`config.mk`:
```
export PLATFORM = ihp-sg13g2
export DESIGN_NAME = restoring_divider
export DESIGN_NICKNAME = d
export VERILOG_FILES = /design/src/rtl/restoring_divider_pkg.sv /design/src/rtl/restoring_divider_cra.sv /design/src/rtl/restoring_divider.sv
export SDC_FILE = /design/constraint.sdc
export NUM_CORES = 1
export LEC_CHECK = 0
export BUFFER_PORTS_ARGS = -buffer_cell sg13g2_buf_2
export CAP_MARGIN = 25
export CORE_ASPECT_RATIO = 0.7
export CORE_MARGIN = 20
export CORE_UTILIZATION = 30
export CTS_CLUSTER_SIZE = 7
export DETAILED_ROUTE_END_ITERATION = 10
export GPL_TIMING_DRIVEN = 0
export SLEW_MARGIN = 15
export SYNTH_ARGS = -nofsm -noshare
export SYNTH_HDL_FRONTEND = slang
export SYNTH_SLANG_ARGS = --single-unit
```
`constraint.sdc`:
```
create_clock -name clk_i -period 2.83 [get_ports clk_i]
set_clock_uncertainty 0.15 [all_clocks]
set_input_delay 0.7075 -clock clk_i [delete_from_list [all_inputs] [get_ports clk_i]]
set_output_delay 0.7075 -clock clk_i [all_outputs]
set_load 0.01 [all_outputs]
```
`src/rtl/restoring_divider_pkg.sv`:
```
// ---------------------------------------------------------------------------
// restoring_divider_pkg
//
// Purpose:
//   Shared definitions for the restoring divider slice: the controller state
//   enumeration, the default operand width and a helper that sizes the
//   step counter so it can hold every value from 0 up to the operand width.
//
// Contents:
//   div_state_e           - IDLE / CALC / DONE controller states
//   DIV_BIT_NUMB_DEFAULT  - default operand and result width
//   step_cnt_width()      - clog2(bit_numb + 1), width of the step counter
// ---------------------------------------------------------------------------
package restoring_divider_pkg;

    // Controller states. IDLE waits for a request, CALC runs one restoring
    // step per cycle, DONE presents the one-cycle completion pulse.
    typedef enum logic [1:0] {
        IDLE = 2'd0,
        CALC = 2'd1,
        DONE = 2'd2
    } div_state_e;

    // Default width of the dividend, divisor, quotient and remainder.
    localparam int DIV_BIT_NUMB_DEFAULT = 4;

    // Width of the step counter. Sized for bit_numb + 1 values so the
    // counter is never narrower than the number of steps it tracks.
    function automatic int step_cnt_width(input int bit_numb);
        return $clog2(bit_numb + 1);
    endfunction

endpackage

```
`src/rtl/restoring_divider_cra.sv`:
```
// ---------------------------------------------------------------------------
// carry_ripple_adder
//
// Purpose:
//   Plain ripple-carry adder built from a chain of full adders. The divider
//   uses it to form the trial subtraction of each restoring step.
//
// Ports:
//   a_i      [CRA_BIT_NUMB-1:0]  first addend
//   b_i      [CRA_BIT_NUMB-1:0]  second addend
//   carry_i                      carry into bit 0
//   sum_o    [CRA_BIT_NUMB-1:0]  sum bits
//   carry_o                      carry out of the most significant bit
// ---------------------------------------------------------------------------
module carry_ripple_adder
    import restoring_divider_pkg::*;
#(
    parameter int CRA_BIT_NUMB = DIV_BIT_NUMB_DEFAULT + 1
) (
    input  logic [CRA_BIT_NUMB-1:0] a_i,
    input  logic [CRA_BIT_NUMB-1:0] b_i,
    input  logic                    carry_i,
    output logic [CRA_BIT_NUMB-1:0] sum_o,
    output logic                    carry_o
);

    // Carry chain: carry[i] enters bit i, carry[CRA_BIT_NUMB] leaves the top.
    logic [CRA_BIT_NUMB:0] carry;

    assign carry[0] = carry_i;

    // One full adder per bit; generate and propagate terms feed the next
    // stage so the carry ripples from LSB to MSB.
    for (genvar i = 0; i < CRA_BIT_NUMB; i++) begin : g_full_adder
        assign sum_o[i]     = a_i[i] ^ b_i[i] ^ carry[i];
        assign carry[i + 1] = (a_i[i] & b_i[i]) | (carry[i] & (a_i[i] ^ b_i[i]));
    end

    assign carry_o = carry[CRA_BIT_NUMB];

endmodule

```
`src/rtl/restoring_divider.sv`:
```
// ---------------------------------------------------------------------------
// restoring_divider
//
// Purpose:
//   Sequential unsigned restoring divider. A request accepted in IDLE
//   latches both operands; the quotient is built one bit per CALC cycle,
//   MSB first, and DONE presents a one-cycle completion pulse. A zero
//   divisor skips CALC and reports quotient = all ones, remainder =
//   dividend with div_by_zero_o set.
//
// Ports:
//   clk_i                          clock, rising edge active
//   rst_ni                         asynchronous reset, active low
//   start_i                        division request, honoured only in IDLE
//   dividend_i    [DIV_BIT_NUMB]   unsigned dividend, sampled on acceptance
//   divisor_i     [DIV_BIT_NUMB]   unsigned divisor, sampled on acceptance
//   busy_o                         high whenever the controller is not IDLE
//   done_o                         one-cycle pulse while in DONE
//   quotient_o    [DIV_BIT_NUMB]   unsigned quotient
//   remainder_o   [DIV_BIT_NUMB]   unsigned remainder
//   div_by_zero_o                  set with the results for a zero divisor
// ---------------------------------------------------------------------------
module restoring_divider
    import restoring_divider_pkg::*;
#(
    parameter int DIV_BIT_NUMB = DIV_BIT_NUMB_DEFAULT
) (
    input  logic                    clk_i,
    input  logic                    rst_ni,
    input  logic                    start_i,
    input  logic [DIV_BIT_NUMB-1:0] dividend_i,
    input  logic [DIV_BIT_NUMB-1:0] divisor_i,
    output logic                    busy_o,
    output logic                    done_o,
    output logic [DIV_BIT_NUMB-1:0] quotient_o,
    output logic [DIV_BIT_NUMB-1:0] remainder_o,
    output logic                    div_by_zero_o
);

    localparam int CNT_W = step_cnt_width(DIV_BIT_NUMB);
    localparam logic [CNT_W-1:0] LAST_STEP = CNT_W'(DIV_BIT_NUMB - 1);

    // Controller state and step counter.
    div_state_e        state_q, state_d;
    logic [CNT_W-1:0]  cnt_q, cnt_d;

    // Latched operands. The dividend copy is consumed MSB first by shifting
    // it left once per step, so its top bit is always the next bit to bring
    // into the partial remainder.
    logic [DIV_BIT_NUMB-1:0] dividend_q, dividend_d;
    logic [DIV_BIT_NUMB-1:0] divisor_q, divisor_d;

    // Working registers; they double as the result registers once DONE is
    // reached and hold their values until the next accepted request.
    logic [DIV_BIT_NUMB-1:0] quo_q, quo_d;
    logic [DIV_BIT_NUMB-1:0] rem_q, rem_d;
    logic                    dbz_q, dbz_d;

    // Datapath of a single restoring step.
    logic [DIV_BIT_NUMB:0] shifted_rem;
    logic [DIV_BIT_NUMB:0] adder_b;
    logic [DIV_BIT_NUMB:0] trial;
    logic                  not_borrow;
    logic                  trial_msb_unused;

    // Shift the next dividend bit into the partial remainder. One extra bit
    // is kept because twice the remainder can exceed the operand width.
    assign shifted_rem = {rem_q, dividend_q[DIV_BIT_NUMB-1]};

    // Two's-complement subtraction: shifted_rem + ~{0, divisor} + 1. The
    // inverted operand is zero-extended before inversion so the adder's
    // carry out is exactly the "no borrow" condition shifted_rem >= divisor.
    assign adder_b = ~{1'b0, divisor_q};

    carry_ripple_adder #(
        .CRA_BIT_NUMB (DIV_BIT_NUMB + 1)
    ) u_trial_sub (
        .a_i     (shifted_rem),
        .b_i     (adder_b),
        .carry_i (1'b1),
        .sum_o   (trial),
        .carry_o (not_borrow)
    );

    // On a successful subtraction the difference is below the divisor, so
    // its top bit is always zero and only the lower bits are kept.
    assign trial_msb_unused = trial[DIV_BIT_NUMB];

    // Registers: everything returns to zero and IDLE on reset so that an
    // interrupted division leaves no trace and never completes.
    always_ff @(posedge clk_i or negedge rst_ni) begin
        if (!rst_ni) begin
            state_q    <= IDLE;
            cnt_q      <= '0;
            dividend_q <= '0;
            divisor_q  <= '0;
            quo_q      <= '0;
            rem_q      <= '0;
            dbz_q      <= 1'b0;
        end else begin
            state_q    <= state_d;
            cnt_q      <= cnt_d;
            dividend_q <= dividend_d;
            divisor_q  <= divisor_d;
            quo_q      <= quo_d;
            rem_q      <= rem_d;
            dbz_q      <= dbz_d;
        end
    end

    // Next-state and datapath control. Every register holds by default;
    // IDLE accepts a request, CALC performs one restoring step per cycle,
    // and DONE always falls back to IDLE after its single cycle.
    always_comb begin
        state_d    = state_q;
        cnt_d      = cnt_q;
        dividend_d = dividend_q;
        divisor_d  = divisor_q;
        quo_d      = quo_q;
        rem_d      = rem_q;
        dbz_d      = dbz_q;

        unique case (state_q)
            IDLE: begin
                if (start_i) begin
                    dividend_d = dividend_i;
                    divisor_d  = divisor_i;
                    cnt_d      = '0;
                    dbz_d      = 1'b0;
                    if (divisor_i == '0) begin
                        // No steps needed: results are defined directly.
                        quo_d   = '1;
                        rem_d   = dividend_i;
                        dbz_d   = 1'b1;
                        state_d = DONE;
                    end else begin
                        quo_d   = '0;
                        rem_d   = '0;
                        state_d = CALC;
                    end
                end
            end

            CALC: begin
                // Keep the trial difference when it did not borrow,
                // otherwise restore the shifted remainder.
                if (not_borrow) begin
                    rem_d = trial[DIV_BIT_NUMB-1:0];
                end else begin
                    rem_d = shifted_rem[DIV_BIT_NUMB-1:0];
                end
                quo_d      = {quo_q[DIV_BIT_NUMB-2:0], not_borrow};
                dividend_d = {dividend_q[DIV_BIT_NUMB-2:0], 1'b0};
                cnt_d      = cnt_q + CNT_W'(1);
                if (cnt_q == LAST_STEP) begin
                    state_d = DONE;
                end
            end

            DONE: begin
                state_d = IDLE;
            end

            default: begin
                state_d = IDLE;
            end
        endcase
    end

    // Status and result outputs are decoded straight from the registers.
    assign busy_o        = (state_q != IDLE);
    assign done_o        = (state_q == DONE);
    assign quotient_o    = quo_q;
    assign remainder_o   = rem_q;
    assign div_by_zero_o = dbz_q;

endmodule

```
==> flow_metrics.tcl, run 1 <==
set metrics [dict create \
    path_max_fanout 8 \
    die_area_mm2 0.0171 \
    start_util_pct 31.7 \
    via_per_inst 6.54 \
    cts_buffer_depth 2 \
    synth_area_leaders "dfrbpq_1 44%, a22oi_1 7.5%, o21ai_1 5.2%" \
    yosysTopAreaCell "dfrbpq_1" \
    cts-root-buf "buf_4" \
    insertion_delay_ns 0.19 \
    cap_violations 0 \
    cp.arrival_ns 1.06 \
    slew_headroom_pct 87.4 \
    die_h_um 116 \
    drive_above_1_share_pct 19.2 \
    p_int_mw 0.953 \
    clk_pin_slew_ns 0.04 \
    rows 19 \
    drv_fanout 0 \
    overflow 0 \
    htree_levels 2 \
    critPathLaunchType "register" \
    synthCells 160 \
    clock_sinks 22 \
    grt_setup_unrepaired "false" \
    clkPwrFrac_pct 9.4 \
    switchingPower_mw 0.508 \
    drt_iter0_markers 55 \
    ys_seq_area_share_pct 44.0 \
    postCtsSetupRepairBufs 0 \
    p_comb_share_pct 43.5 \
    critPathKind "reg2out" \
    seqPwrFrac_pct 47.1 \
    hp-class "reg2reg" \
    grt_max_degree 9 \
    via_count 1294 \
    drtAntennaViolNets 0 \
    avgSynthCellArea_um2 15.3 \
    syn2layout_area_growth_pct 14.1 \
    timing.fmax_mhz 520 \
    endpoint_kind "primary output" \
    n_antenna_cell 0 \
    crit_path_cell_trace "buf_2 -> buf_1 -> buf_1 -> buf_1 -> nor2_1 -> buf_2" \
    rrSetupSlack_ns 1.28 \
    rr_endpoint "remainder_o[2]" \
    ir_drop_mv 4.20 \
    antenna_found_initial 0 \
    place.gp.congestion 0.482 \
    setup_viol 0 \
    syn-num-nets 171 \
    tapCellCount 0 \
    wl_metal3_um 2720 \
    cp_data_required_time_ns 1.97 \
    hold_depth 2 \
    cts_buffers 5 \
    hp-start "dividend_q[1]" \
    synth_top_area_share_pct 44.0 \
    num_io_pins 22 \
    hold_viol 0 \
    grt_first_pass_wirelength_um 8680 \
    fin_ws_ns 0.908 \
    tritoncts "built" \
    synthesis.area_mm2 0.00245 \
    grt_pass1_vias 1417 \
    wl_metal2_um 2480 \
    dp.final_hpwl_um 4210 \
    numPortBuffers 21 \
    max_stage_delay_ns 0.18 \
    postCtsHoldBufs 0 \
    worst-slew-pin-transition_ns 0.317 \
    ys_warn_count 1 \
    sw_frac_of_total_pct 34.8 \
    place_worst_setup_slack_ns 0.964 \
    p_leak_nw 320 \
    synth_cell_types 29 \
    ys_ff_latch 22 \
    whs_endpoint "dividend_q[1]" \
    crit_path_frequent_cell "buf_1" \
    report.final.slew_viol_count 0 \
    core_region_area_mm2 0.00772 \
    drc 0 \
    fin_setup_tns_ns 0 \
    cp_slowest_cell "dfrbpq_1" \
    power_density_mw_per_mm2 522 \
    postCtsResizedCells 0 \
    wl_metal4_um 45 \
    drt_first_pass_iters 4 \
    groute.usage.overall_pct 4.42 \
    outcome "completed" \
    fin_nets 209 \
    r2r-start "remainder_o[0]" \
    fin_crit_ns 1.92 \
    ff2ff_path_depth 7 \
    period_share_pct 67.9 \
    die_x_um 148 \
    detail_route.wl_per_cell_um 26.5 \
    wirelength_um 5240 \
    routed.top_layer "Metal4" \
]
power by group through the flow:
| stage | sequential [mW] | clock, mW | combinational [mW] |
|---|---|---|---|
| after CTS | 0.690 | 0.141 | 0.633 |
| final | 0.688 | 0.137 | 0.636 |
| after global placement | 0.694 | 0 | 0.603 |
| after global routing | 0.703 | 0.156 | 0.711 |
| after detailed placement | 0.694 | 0 | 0.631 |
| after floorplan | 0.682 | 0 | 0.438 |
metrics by stage:
stage               hold slack [ns]  instance area, um^2  utilization, %  cells  power [mW]
finish                        0.151                 2800            36.2    198        1.46
detailed placement            0.145                 2710            35.2    191        1.32
floorplan                     0.113                 2450               -    160        1.12
CTS                           0.156                 2800            36.2    198        1.46
global route                  0.187                 2800            36.2    198        1.57
global placement              0.132                 2640            34.2    181        1.30
registers in the layout (all words and copies together) (netlist names):
| register | flops |
|---|---|
| dividend_q | 4 |
| divisor_q | 4 |
| quotient_o | 4 |
| remainder_o | 4 |
| cnt_q | 3 |
| state_q | 2 |
| div_by_zero_o | 1 |
worst max-delay path by stage:
| stage | to | startpoint | slack, ns | cells after the start |
|---|---|---|---|---|
| after floorplan | remainder_o[1] | divisor_i[2] | 1.28 | 5 |
| after global placement | remainder_o[1] | divisor_i[2] | 0.94 | 6 |
| after detailed placement | remainder_o[1] | divisor_i[2] | 0.96 | 6 |
| after CTS | done_o | state_q[0] | 0.90 | 6 |
| after global routing | done_o | state_q[0] | 0.79 | 6 |
| final | done_o | state_q[0] | 0.91 | 6 |
cells in the final DEF (no fill, tap or decap), types with 8 or more instances in the layout:
cell      instances
o21ai_1          14
nand3_1           8
a22oi_1          17
buf_1            13
buf_2            22
nor2_1            9
dfrbpq_1         22
inv_1            13
nor2b_1           8
nand2_1          11
worst max-delay path: cells and delay by family, from the launching register on:
kind	cells	cell delay (ns)
AND/OR/NAND/NOR	1	0.08
flip-flops	1	0.18
buffers and inverters	5	0.62
area by class of cell:
cell class                 instances  area, um^2
fill                             497        4920
multi-input combinational        119        1210
sequential                        22        1080
timing repair buffer              31         263
buffer                             7        92.5
clock buffer                       5        72.6
inverter                          12        67.1
clock inverter                     2        10.9
metal layers:
layer | track usage, % | vias up
Metal5 | 0 | -
Metal4 | 0 | 0
Metal3 | 8.29 | 14
Metal2 | 9.46 | 602
Metal1 | - | 678
synth_stat cells, drive strengths merged:
cell type   n
a22oi      17
or3         1
o21ai      14
a221oi      7
nor2       11
or2         1
nand3       8
nand2      11
a21o        3
and2        3
xnor2       2
buf         7
nor4        2
inv        12
dfrbpq     22
nor2b      10
nand2b      5
nor3        7
a21oi       7
mux2        4
nand4       6
cell families (layout without fill, tap and decap cells):
kind of cell | after synthesis | count (layout) | synth area share, %
muxes | 4 | 4 | 3.04
and+or+nand+nor | 65 | 65 | 24.3
buffers and inverters | 19 | 57 | 6.52
AOI/OAI and AO/OA | 48 | 48 | 21.0
DFF | 22 | 22 | 44.0
xor gates and xnor gates | 2 | 2 | 1.18
(Power assumes the default switching activity.)
==> run 2, diff against run 1 <==
Settings changed: ABC_AREA from default to 1.
Clock period 2.83 ns to 1.5 ns, I/O delays scaled along.
==> run 2 against run 1 <==
Sequential power grew 90%; core utilization grew 1.2 points; area after synthesis is 17% lower; flip-flop and latch count unchanged; critical endpoint is now dividend_q[0].
==> flow_metrics.tcl, run 2 <==
set metrics [dict create \
    outcome "completed" \
    fin_nets 179 \
    final_cell_mix "22 x dfrbpq_1, 22 x buf_2, 20 x a21oi_1" \
    synth-xor-area-share_pct 3.58 \
    cts_buffer_depth 2 \
    insertion_delay_ns 0.19 \
    max_stage_delay_ns 0.17 \
    wirelength_um 3940 \
    syn-num-nets 144 \
    synth_compound_area_share_pct 17.5 \
    postCtsHoldBufs 0 \
    cts_buffers 5 \
    post_dp_cell_area_mm2 0.00227 \
    cts-root-buf "buf_4" \
    synth_comb_area_leader "compound AO/OA/AOI/OAI gates" \
    synth_area_leaders "dfrbpq_1 53%, a21oi_1 8.9%, nand2_1 6.4%" \
    report.final.slew_viol_count 0 \
    hold-worst-slack_ns 0.144 \
    synthCells 133 \
    dp.final_hpwl_um 3170 \
    drt_iter0_markers 53 \
    fill_cells 419 \
    place.gp.congestion 0.519 \
    cp.arrival_ns 1.31 \
    clk_pin_slew_ns 0.04 \
    synthesis.area_mm2 0.00203 \
    hold_viol 0 \
    avgSynthCellArea_um2 15.3 \
    crit_buf_inv 5 \
    drv_fanout 0 \
    fin_crit_ns 1.40 \
    critPathKind "in2reg" \
    antenna_found_initial 0 \
    grt_max_degree 9 \
    drt_first_pass_iters 4 \
    drc 0 \
    die_h_um 109 \
    path_max_fanout 8 \
    num_io_pins 22 \
    tapCellCount 0 \
    hp-class "reg2reg" \
    postCtsSetupRepairBufs 0 \
    endpoint_kind "register" \
    postCtsResizedCells 0 \
    ys_seq_area_share_pct 53.1 \
    timing.fmax_mhz 716 \
    synth_flop_cell "dfrbpq_1" \
    worst-slew-pin-transition_ns 0.232 \
    grt_pass1_vias 1082 \
    synthMostInstantiatedCell "dfrbpq_1" \
    via_count 955 \
    yosys-top-cells-count "22 x dfrbpq_1, 20 x a21oi_1, 18 x nand2_1" \
    via_per_inst 5.68 \
    n_antenna_cell 0 \
    detail_route.wl_per_cell_um 23.5 \
    drtAntennaViolNets 0 \
    synth-simple-area-share_pct 17.4 \
    fin_ws_ns 0.103 \
    cp_data_required_time_ns 1.41 \
    place_worst_setup_slack_ns -0.112 \
    power_density_mw_per_mm2 1070 \
    tritoncts "built" \
    clock_sinks 22 \
    groute.usage.overall_pct 3.76 \
    crit_path_cell_trace "buf_2 -> o21ai_1 -> buf_1 -> buf_1 -> buf_1 -> buf_2 -> nand2_1 -> o21ai_1" \
    multi_input_area_um2 800 \
    overflow 0 \
    critPathLaunchType "input port" \
    cp_top_family "buffers and inverters" \
    synth_top_area_share_pct 53.1 \
    period_share_pct 93.1 \
    setup_viol 0 \
    grt_first_pass_wirelength_um 6370 \
    htree_levels 2 \
    yosysTopAreaCell "dfrbpq_1" \
    rows 17 \
    synth_mux_area_share_pct 0.895 \
    slew_headroom_pct 90.7 \
    grt_setup_unrepaired "false" \
    ff_latch_area_mm2 0.00108 \
    core_region_area_mm2 0.00629 \
    final_core_util_pct 37.4 \
    ir_drop_mv 6.57 \
    fin_area_mm2 0.00236 \
    cap_violations 0 \
    p_leak_nw 253 \
    die_area_mm2 0.0150 \
    synth_cell_types 18 \
    ys_ff_latch 22 \
    syn2layout_area_growth_pct 16.1 \
    drive_above_1_share_pct 20.8 \
    crit_path_frequent_cell "buf_1" \
    ys_warn_count 1 \
    start_util_pct 32.2 \
    cp_slowest_cell "buf_1" \
    die_x_um 138 \
    numPortBuffers 21 \
]
## run 2: cell count changes in the layout (fill, tap and decap cells not counted), sizes merged, moves of 4 or more
cell	previous run	this run
buf	43	38
nand3	8	4
o21ai	14	8
nand2	11	21
a22oi	17	8
nand4	6	0
nor3	7	0
inv	14	21
a221oi	7	1
nor2b	10	0
a21oi	7	20
nor2	11	15
## run 2: final cells by class
| cell class | count | area share [%] |
|---|---|---|
| buffer | 5 | 1.85 |
| clock buffer | 5 | 3.08 |
| clock inverter | 2 | 0.462 |
| inverter | 19 | 4.55 |
| multi-input combinational | 87 | 34.0 |
| sequential | 22 | 45.8 |
| timing repair buffer | 28 | 10.3 |
## run 2: metal layers
layer | GRT usage, % | vias up | wire length [um]
Metal1 | - | 522 | -
Metal2 | 7.20 | 421 | 1720
Metal3 | 7.73 | 12 | 2190
Metal4 | 0 | 0 | 33
Metal5 | 0 | - | 0
## run 2: per-stage QoR
stage / std cells / power (mW) / TNS [ns]
final: 168 / 2.53 / 0
after floorplan: 133 / 1.96 / 0
after global placement: 154 / 2.24 / -0.000238
after CTS: 168 / 2.55 / 0
after global routing: 168 / 2.71 / 0
after detailed placement: 161 / 2.29 / -0.716
## run 2: logic make-up (layout without fill, tap and decap cells)
family | count (synthesis) | count (layout)
compound gates | 37 | 37
xor+xnor | 5 | 5
buf+inv | 24 | 59
flops | 22 | 22
mux | 1 | 1
simple gates | 44 | 44
## run 2: worst reg2reg max path, stage by stage, from the launching register on
cell and delay (ns):
dfrbpq_1 0.21, o21ai_1 0.17, buf_1 0.15, buf_1 0.17, buf_1 0.14, buf_2 0.15
nand2_1 0.07, o21ai_1 0.04
## run 2: path summary, 6_finish.rpt
check,from,endpoint,slack [ns],cells past startpoint
worst min-delay path,cnt_q[1],cnt_q[1],0.14,2
min in group asynchronous,rst_ni,quotient_o[3],0.45,2
worst max-delay path,start_i,dividend_q[0],0.10,8
worst min register to register,cnt_q[1],cnt_q[1],0.14,2
max in group asynchronous,rst_ni,cnt_q[1],0.46,3
worst max register to register,state_q[0],dividend_q[0],0.12,7
## run 2: report_power, final
part	internal, mW	switching [mW]
clock	0.127	0.131
combinational	0.408	0.558
sequential	1.18	0.128
total	1.71	0.816
==> run 3, diff against run 2 <==
Clock period 1.5 ns to 1.8 ns, I/O delays scaled along.
==> run 3 against run 2 <==
Hold slack is essentially flat; combinational power shrank 17%; core utilization is essentially flat; wire length shrank 0.30%; register-to-register slack gained 0.22 ns; largest power group unchanged.
==> flow_metrics.tcl, run 3 (same netlist as run 2, synthesis figures left out) <==
set metrics [dict create \
    overflow 0 \
    grt_pass1_vias 1082 \
    hp-class "reg2reg" \
    p_leak_nw 253 \
    path_max_fanout 8 \
    via_per_inst 5.68 \
    critical_path.startpoint "start_i" \
    drt_first_pass_iters 4 \
    die_x_um 138 \
    syn2layout_area_growth_pct 16.0 \
    crit_path_frequent_cell "buf_1" \
    setup_viol 0 \
    report.final.slew_viol_count 0 \
    start_util_pct 32.2 \
    fin_crit_ns 1.55 \
    power_density_mw_per_mm2 894 \
    layout_commonest_cell "dfrbpq_1" \
    total_power_mw 2.10 \
    cts_buffers 5 \
    grt_first_pass_wirelength_um 6370 \
    drtAntennaViolNets 0 \
    crit_path_cell_trace "buf_2 -> o21ai_1 -> buf_1 -> buf_1 -> buf_1 -> buf_1 -> nand2_1 -> o21ai_1" \
    wirelength_um 3930 \
    postCtsResizedCells 0 \
    post_dp_cell_area_mm2 0.00227 \
    core_region_area_mm2 0.00629 \
    htree_levels 2 \
    worst-slew-pin-transition_ns 0.232 \
    timing.fmax_mhz 647 \
    numPortBuffers 21 \
    clock_sinks 22 \
    cp_data_required_time_ns 1.71 \
    cts_buffer_depth 2 \
    die_h_um 109 \
    drive_above_1_share_pct 20.2 \
    clk_pin_slew_ns 0.04 \
    cp_top_family "buffers and inverters" \
    cts-root-buf "buf_4" \
    n_antenna_cell 0 \
    wl_metal3_um 2200 \
    fin_area_mm2 0.00235 \
    groute.usage.overall_pct 3.76 \
    max_stage_delay_ns 0.19 \
    grt_max_degree 9 \
    slew_headroom_pct 90.7 \
    period_share_pct 85.8 \
    via_count 955 \
    ir_drop_mv 5.45 \
    postCtsHoldBufs 0 \
    critPathKind "in2reg" \
    outcome "completed" \
    crit_buf_inv 5 \
    cp_slowest_cell "buf_1" \
    place.gp.congestion 0.519 \
    tritoncts "built" \
    fill_cells 420 \
    drv_fanout 0 \
    die_area_mm2 0.0150 \
    insertion_delay_ns 0.19 \
    cap_violations 0 \
    antenna_found_initial 0 \
    grt_setup_unrepaired "false" \
    wl_metal2_um 1690 \
    hp-start "cnt_q[1]" \
    fin_nets 179 \
    rows 17 \
    tapCellCount 0 \
    cp.arrival_ns 1.45 \
    fin_setup_tns_ns 0 \
    drt_iter0_markers 42 \
    r2r-start "state_q[0]" \
    detail_route.wl_per_cell_um 23.4 \
    dp.final_hpwl_um 3170 \
    final_cell_mix "22 x dfrbpq_1, 21 x buf_2, 20 x a21oi_1" \
    critPathLaunchType "input port" \
    num_io_pins 22 \
    drc 0 \
    wl_metal4_um 39 \
    hold_viol 0 \
    endpoint_kind "register" \
    postCtsSetupRepairBufs 0 \
]
-- run 3: cell count changes in the layout (fill, tap and decap cells not counted) --
cell | previous run | this run
buf_1 | 10 | 11
buf_2 | 22 | 21
-- run 3: worst min-delay path, cell delays in order, from the launching register on --
cell and delay, ns:
dfrbpq_1 0.18, a21oi_1 0.05, nor2_1 0.04
-- run 3: worst paths after layout --
kind	endpoint	slack, ns	cells after the start
setup reg to reg	dividend_q[0]	0.34	7
hold reg to reg	cnt_q[1]	0.14	2
max in group asynchronous	cnt_q[1]	0.68	3
min in group asynchronous	remainder_o[2]	0.52	2
hold / removal	cnt_q[1]	0.14	2
setup / recovery	dividend_q[0]	0.25	8
-- run 3: per-stage QoR --
stage | instances | util, % | setup slack (ns) | hold WS (ns)
5_1_grt | 168 | 37.4 | 0.234 | 0.159
4_1_cts | 168 | 37.4 | 0.310 | 0.148
6_report | 168 | 37.4 | 0.255 | 0.144
2_1_floorplan | 133 | - | 0.506 | 0.117
3_5_place_dp | 161 | 36.1 | 0.113 | 0.131
3_3_place_gp | 154 | 35.3 | 0.225 | 0.133
-- run 3: power breakdown --
group	internal, mW	switching (mW)
combinational	0.338	0.462
sequential	0.982	0.107
clock	0.106	0.109
-- run 3: area by class of cell --
type / instances / area, um^2 / area share, %
Clock buffer: 5 / 72.6 / 3.08
Sequential cell: 22 / 1080 / 45.8
Buffer: 5 / 43.5 / 1.85
Clock inverter: 2 / 10.9 / 0.463
Timing Repair Buffer: 28 / 241 / 10.3
Multi-Input combinational cell: 87 / 800 / 34.0
Inverter: 19 / 107 / 4.55
-- run 3: routing by layer --
metal	share of wire, %	up-vias	global-route usage, %
Metal5	0	-	0
Metal4	0.99	0	0
Metal3	56	11	7.73
Metal2	43	422	7.20
Metal1	-	522	-
